[src/rtl/mat_seq.sv]
// Multi-cycle sequencer for 4x4 matrix-register MUL / MAC / ADD instructions.
// All results are buffered before commit, so the destination may alias a source.
module mat_seq #(
   parameter int DW   = 32,
   parameter int NREG = 32
) (
   input  logic                    clk,
   input  logic                    rst_n,
   input  logic                    start,
   input  logic [1:0]              op,
   input  logic [$clog2(NREG)-1:0] rs1,
   input  logic [$clog2(NREG)-1:0] rs2,
   input  logic [$clog2(NREG)-1:0] rd,
   input  logic                    flush,
   output logic                    busy,
   output logic                    done,
   output logic                    err,
   output logic [$clog2(NREG)-1:0] r1_m,
   output logic [1:0]              r1_i,
   output logic [1:0]              r1_j,
   input  logic [DW-1:0]           r1_data,
   output logic [$clog2(NREG)-1:0] r2_m,
   output logic [1:0]              r2_i,
   output logic [1:0]              r2_j,
   input  logic [DW-1:0]           r2_data,
   output logic [$clog2(NREG)-1:0] r3_m,
   output logic [1:0]              r3_i,
   output logic [1:0]              r3_j,
   input  logic [DW-1:0]           r3_data,
   output logic                    we,
   output logic [$clog2(NREG)-1:0] w_m,
   output logic [1:0]              w_i,
   output logic [1:0]              w_j,
   output logic [DW-1:0]           w_data
);
   localparam int IW = $clog2(NREG);

   typedef enum logic [1:0] {IDLE, CALC, WRITE, DONE} state_t;

   state_t          state, state_n;
   logic [1:0]      op_q;
   logic [IW-1:0]   rs1_q, rs2_q, rd_q;
   logic [1:0]      i, j, k;
   logic [DW-1:0]   acc;
   logic [DW-1:0]   res_buf [16];

   logic            is_add, accept, calc_last, write_last;
   logic [DW-1:0]   prod, base, sum;

   assign is_add     = (op_q == 2'b10);
   assign accept     = (state == IDLE) && start && !flush;
   assign write_last = (i == 2'd3) && (j == 2'd3);
   assign calc_last  = write_last && (is_add || (k == 2'd3));

   assign prod = r1_data * r2_data;
   assign base = (op_q == 2'b01) ? r3_data : '0;
   assign sum  = is_add ? (r1_data + r2_data)
                        : (((k == 2'd0) ? base : acc) + prod);

   always_comb begin
      state_n = state;
      case (state)
         IDLE:  if (accept) state_n = (op == 2'b11) ? DONE : CALC;
         CALC:  if (flush) state_n = IDLE;
                else if (calc_last) state_n = WRITE;
         WRITE: if (flush) state_n = IDLE;
                else if (write_last) state_n = DONE;
         DONE:  state_n = IDLE;
         default: state_n = IDLE;
      endcase
   end

   // Element write in the flush cycle itself is suppressed, so an abort
   // never commits the element it coincides with.
   always_comb begin
      busy   = (state != IDLE);
      done   = 1'b0;
      err    = 1'b0;
      r1_m   = '0; r1_i = '0; r1_j = '0;
      r2_m   = '0; r2_i = '0; r2_j = '0;
      r3_m   = '0; r3_i = '0; r3_j = '0;
      we     = 1'b0;
      w_m    = '0; w_i = '0; w_j = '0;
      w_data = '0;
      case (state)
         CALC: begin
            r1_m = rs1_q; r1_i = i;                r1_j = is_add ? j : k;
            r2_m = rs2_q; r2_i = is_add ? i : k;   r2_j = j;
            r3_m = rd_q;  r3_i = i;                r3_j = j;
         end
         WRITE: begin
            we     = !flush;
            w_m    = rd_q;
            w_i    = i;
            w_j    = j;
            w_data = res_buf[{i, j}];
         end
         DONE: begin
            done = 1'b1;
            err  = (op_q == 2'b11);
         end
         default: ;
      endcase
   end

   always_ff @(posedge clk) begin
      if (!rst_n) begin
         state <= IDLE;
         op_q  <= '0;
         rs1_q <= '0;
         rs2_q <= '0;
         rd_q  <= '0;
         i     <= '0;
         j     <= '0;
         k     <= '0;
      end else begin
         state <= state_n;
         case (state)
            IDLE: if (accept) begin
               op_q  <= op;
               rs1_q <= rs1;
               rs2_q <= rs2;
               rd_q  <= rd;
               i     <= '0;
               j     <= '0;
               k     <= '0;
            end
            CALC: begin
               if (is_add) begin
                  {i, j} <= {i, j} + 4'd1;
               end else begin
                  k <= k + 2'd1;
                  if (k == 2'd3) {i, j} <= {i, j} + 4'd1;
               end
            end
            WRITE: {i, j} <= {i, j} + 4'd1;
            default: ;
         endcase
      end
   end

   // The result buffer deliberately survives reset.
   always_ff @(posedge clk) begin
      if (state == CALC) begin
         acc <= sum;
         if (is_add || (k == 2'd3)) res_buf[{i, j}] <= sum;
      end
   end
endmodule

[config.mk]
export PLATFORM = ihp-sg13g2
export DESIGN_NAME = mat_seq
export DESIGN_NICKNAME = d
export VERILOG_FILES = /design/src/rtl/mat_seq.sv
export SDC_FILE = /design/constraint.sdc
export NUM_CORES = 2
export LEC_CHECK = 0
export ABC_AREA = 0
export BUFFER_PORTS_ARGS = -buffer_cell sg13g2_buf_4
export CELL_PAD_IN_SITES_DETAIL_PLACEMENT = 1
export CELL_PAD_IN_SITES_GLOBAL_PLACEMENT = 1
export CORE_UTILIZATION = 55
export CTS_BUF_LIST = sg13g2_buf_2
export CTS_CLUSTER_DIAMETER = 40
export DETAILED_ROUTE_END_ITERATION = 12
export GPL_ROUTABILITY_DRIVEN = 0
export PLACE_DENSITY = 0.86
export RECOVER_POWER = 50
export SLEW_MARGIN = 15
export SYNTH_ARGS = -nofsm -noshare
export SYNTH_HDL_FRONTEND = slang
export SYNTH_SLANG_ARGS = --single-unit
export TNS_END_PERCENT = 30
[constraint.sdc]
create_clock -name clk -period 10.05 [get_ports clk]
set_input_delay 2.01 -clock clk [delete_from_list [all_inputs] [get_ports clk]]
set_output_delay 2.01 -clock clk [all_outputs]
set_load 0.005 [all_outputs]
After elaboration in Yosys (flattened, before gate mapping)
Memory sizes are Yosys's and may differ from the RTL's. A register that Yosys moved wholly into a read port is not among the register bits. Index checks and enable logic that the tools add are counted.

RAM bits: 512. Output and inout port bits: 72. Flip-flop bits (word level): 57. Memories: 1.

Memories: res_buf (depth 16, bits a word 32, rd ports 1, clocked after memory_dff 1, write ports 1, RTL line 45) `logic [DW-1:0] res_buf [16];`.

Add/sub/neg operators: 4. Equal/unequal tests: 15. Muxes and demuxes: 40. Multiply operators: 1. Reductions and logical operators: 15.

Operator list (number): $mux 32 (4); $add 32x32->32 (2); $mux 2 (20); $mul 32x32->32 (1); $mux 5 (4); $eq 2x2->1 const B (8); $pmux 2 s3 (2); $ne 3x3->1 const B (3); $reduce_and 3->1 (3); $mux 4 (2); $pmux 2 s4 (1); $mux 1 (6); $add 4x1->4 const B (1); $eq 2x1->1 const B (2); $logic_and 1x1->1 (4); $logic_not 2->1 (2); $ne 2x2->1 const B (2); $pmux 2 s2 (1); $reduce_bool 2->1 (2); $reduce_bool 3->1 (1); $add 2x1->2 const B (1); $reduce_and 2->1 (1); $logic_not 1->1 (1); $logic_or 1x1->1 (1).

Logic depth before layout (Yosys ltp)
Depth after elaboration: 7. Depth in mapped cells: 38. Depth with buffers taken out: 25.

Least setup slack after synthesis
Ideal clock, no wire load.

Kind: input -> register. Start: input r2_data[5]. End: memory res_buf[14][31]. Cell stages on the path: 33. Data arrival time: 5.834 ns. Setup slack: 4.087 ns. Setup time: 0.129 ns. Data required time: 9.921 ns. Cells stage by stage: buf_4 -> buf_8 -> buf_8 -> a22oi_1 -> o21ai_1 -> xor2_1 -> xor2_1 -> nand3_1 -> a21o_1 -> buf_2 -> a21o_1 -> buf_2 -> and4_1 -> nor4_1 -> xnor2_1 -> xor2_1 -> o21ai_1 -> buf_1 -> a221oi_1 -> nor4_2 -> a221oi_1 -> a21oi_1 -> nand3_1 -> and4_1 -> o21ai_1 -> a221oi_1 -> o21ai_1 -> a221oi_1 -> or4_1 -> and2_1 -> buf_4 -> buf_16 -> a21oi_2.

Longest elaborated chain between the ends: 3.

Ends and longest elaborated chain: start: declaration (RTL line 25) `input logic [DW-1:0] r2_data,`; $mul 32x32->32 (RTL line 55) `assign prod = r1_data * r2_data;`; $add 32x32->32 (RTL line 58) `: (((k == 2'd0) ? base : acc) + prod);`; $mux 32 * (RTL line 57) `assign sum = is_add ? (r1_data + r2_data)`; end: declaration (RTL line 45).

Every way passes the cells marked *; elsewhere a longest branch is shown, timed or not.

Worst setup path in the final report
Start: input r1_data[5]. End: memory res_buf[9][29].

Longest elaborated chain between the ends: 3.

Ends and longest elaborated chain: start: declaration (RTL line 21) `input logic [DW-1:0] r1_data,`; $mul 32x32->32 (RTL line 55); $add 32x32->32 (RTL line 58); $mux 32 * (RTL line 57).

Marks and branches as above.

==> key figures <==
Outcome
  – Status: finished with violations
  – Failing checks: max-fanout violations

Setup path
  – Worst path arrival time: 8060 ps
  – Crit Path Category: in2reg
  – WP data required: around 11000 ps
  – Startpoint Class: input port
  – Setup crit end kind: register
  – Crit Path Max Fanout: 8

Route
  – Drt first-iter violations: 3205
  – WL/cell: 31.2 µm
  – Final wirelength: ~240000 µm
  – DRT Pass-1 Iters: 5
  – Routed via count: 49700
  – DRT antenna net count: 0
  – Drt drc: 0
  – Via-to-Cell Ratio: roughly 6.5

Yosys
  – Yosys synthesis warning count: 1
  – Post-synth top area share: 0.293
  – Mean Syn Cell Area: 13.9 µm²
  – Number of distinct library cells after synthesis: 39
  – Most common cell in the netlist: nand2_1
  – #FFs+latches synth: 573
  – Synth area leaders: dfrbpq_1, xnor2_1, nand2_1, o21ai_1, mux4_1
  – Ys flop type: dfrbpq_1
  – Most frequent cells after synthesis: nand2_1, o21ai_1, xnor2_1
  – Register area share after synthesis: 0.293
  – Synth Instances: ~7000
  – Post-Synthesis Cell Area: 96000 µm²
  – Cell taking the most area after synthesis: dfrbpq_1

GRT
  – Gr ovfl total: 0
  – Initial antenna violation count: 0
  – Vias in the first global route: between 40000 and 50000
  – Pin count of the biggest net entering global routing: 17
  – First-pass GRT wire length: 359000 µm
  – Gr usage total: 0.146

Timing
  – Setup Skew: 47.6 ps
  – Max-fanout violation count: 1
  – Final Hold Vio Count: 0
  – RSZ-0062 raised after global routing: no
  – Fin crit share: 0.754
  – Endpoints failing setup: 0
  – Max-slew violation count: 0
  – Total negative slack: 0 ps
  – Worst-Margin Slew: 1370 ps
  – Rel. slew slack: 0.454
  – Min cycle time layout: 7580 ps
  – Worst setup margin: 2470 ps
  – Fmax: between 100 and 150 MHz

Layout
  – Final Util: 0.583
  – Final net count: 7693
  – Post-route cell area: 101000 µm²
  – Area growth syn-to-layout: 5.44%
  – # fillers: about 12000
  – Antenna diodes: 0
  – Share of layout cells above drive strength 1: 0.0359

CTS
  – # resized after CTS: 0
  – Clk slew on worst S/H paths: 90 ps
  – CTS max path bufs: 3
  – Clk sinks: around 570
  – Clk Latency, worst-skew pair: 620 ps
  – Clk Tree Root Cell: buf_2
  – H-tree depth: 4
  – Post CTS Setup Buffer Count: 0
  – Hold-fix buffers, CTS: 0
  – CTS tree: done
  – TritonCTS Buffers: 100

Run
  – Max Cap Viol: 0

Placed design
  – Pre-CTS WS: around 2200 ps
  – Placed Instance Area: 99900 µm²
  – Input/output buffers: 188
  – HPWL Detailed: 198000 µm

Die
  – Core box area: around 170000 µm²
  – Die Ht: about 450 µm
  – DIE AREA: 205000 µm²
  – Die width: approximately 450 µm
  – Initial core utilization: 0.553
  – N_taps: 0
  – IO Count: roughly 190
  – FP Rows: 110

Hold path
  – Hold crit path type: reg2reg
-- final timing paths --
check,to,depth (start not counted),from,slack [ps]
worst max register to register,res_buf[9][29],27,k[1],3470
worst min register to register,res_buf[2][6],2,res_buf[2][6],300
worst min-delay path,res_buf[2][6],2,res_buf[2][6],300
worst max-delay path,res_buf[9][29],28,r1_data[5],2470
-- placed cells by master (no fill, tap or decap), types with 160 or more instances in the layout --
master | netlist | final
mux4_1 | 160 | 160
o21ai_1 | 914 | 914
a21oi_1 | 288 | 289
buf_1 | 554 | 578
tiehi | 1 | 573
nor2_1 | 300 | 300
nand2_1 | 1286 | 1286
dfrbpq_1 | 573 | 573
and2_1 | 256 | 256
xor2_1 | 256 | 256
xnor2_1 | 768 | 768
-- through the flow --
step	std cells	hold WS (ps)
floorplan	7499	262
global placement	7474	271
detailed placement	7474	276
CTS	7624	298
global route	7624	309
finish	7624	297
-- registers in the layout, summed over array words and instances, names as in the netlist, named ones only --
| register | flops |
|---|---|
| state | 2 |
| j | 2 |
| rs1_q | 5 |
| res_buf | 512 |
| rd_q | 5 |
| i | 2 |
| rs2_q | 5 |
| k | 2 |
| op_q | 2 |
| acc | 32 |
-- area by class of cell --
cell class	instances	area, µm²	share of cell area
repair buffers	756	6780	0.0670
clock inverters	37	314	0.00310
tie cells	573	4160	0.0411
clock buffers	113	1030	0.0101
inverters	97	528	0.00522
flip-flops and latches	573	28100	0.277
multi-input cells	5475	60300	0.596
-- metal layers --
| layer | routed length (µm) | GRT usage | part of all wire |
|---|---|---|---|
| Metal2 | 130000 | 0.381 | 0.55 |
| Metal3 | 95400 | 0.211 | 0.40 |
| Metal4 | 12600 | 0.00760 | 0.053 |
| Metal5 | 25 | 0 | 0.00011 |
-- logic make-up after synthesis --
| logic type | synth area share |
|---|---|
| AOI/OAI and AO/OA | 0.155 |
| and+or+nand+nor | 0.229 |
| other | 0.0000756 |
| xor gates and xnor gates | 0.155 |
| buffers and inverters | 0.0789 |
| DFF | 0.293 |
| muxes | 0.0897 |
-- worst max-delay path, stage by stage --
cell and delay, ps:
buf_1 120, buf_1 210, buf_1 260, a22oi_1 100
o21ai_1 350, xnor2_1 230, xnor2_1 340, xnor2_1 240
mux2_1 220, o21ai_1 360, or3_1 180, nand4_1 170
xnor2_1 190, xnor2_1 150, nand4_1 170, a21oi_1 230
a221oi_1 240, o21ai_1 230, nand3_1 160, and4_1 160
o21ai_1 270, a221oi_1 220, or2_1 170, xnor2_1 100
o21ai_1 370, buf_1 240, buf_1 230, o21ai_1 140
Power is not shown: default switching activity piles up to over one toggle a cycle in this logic, so the estimate is an artifact.
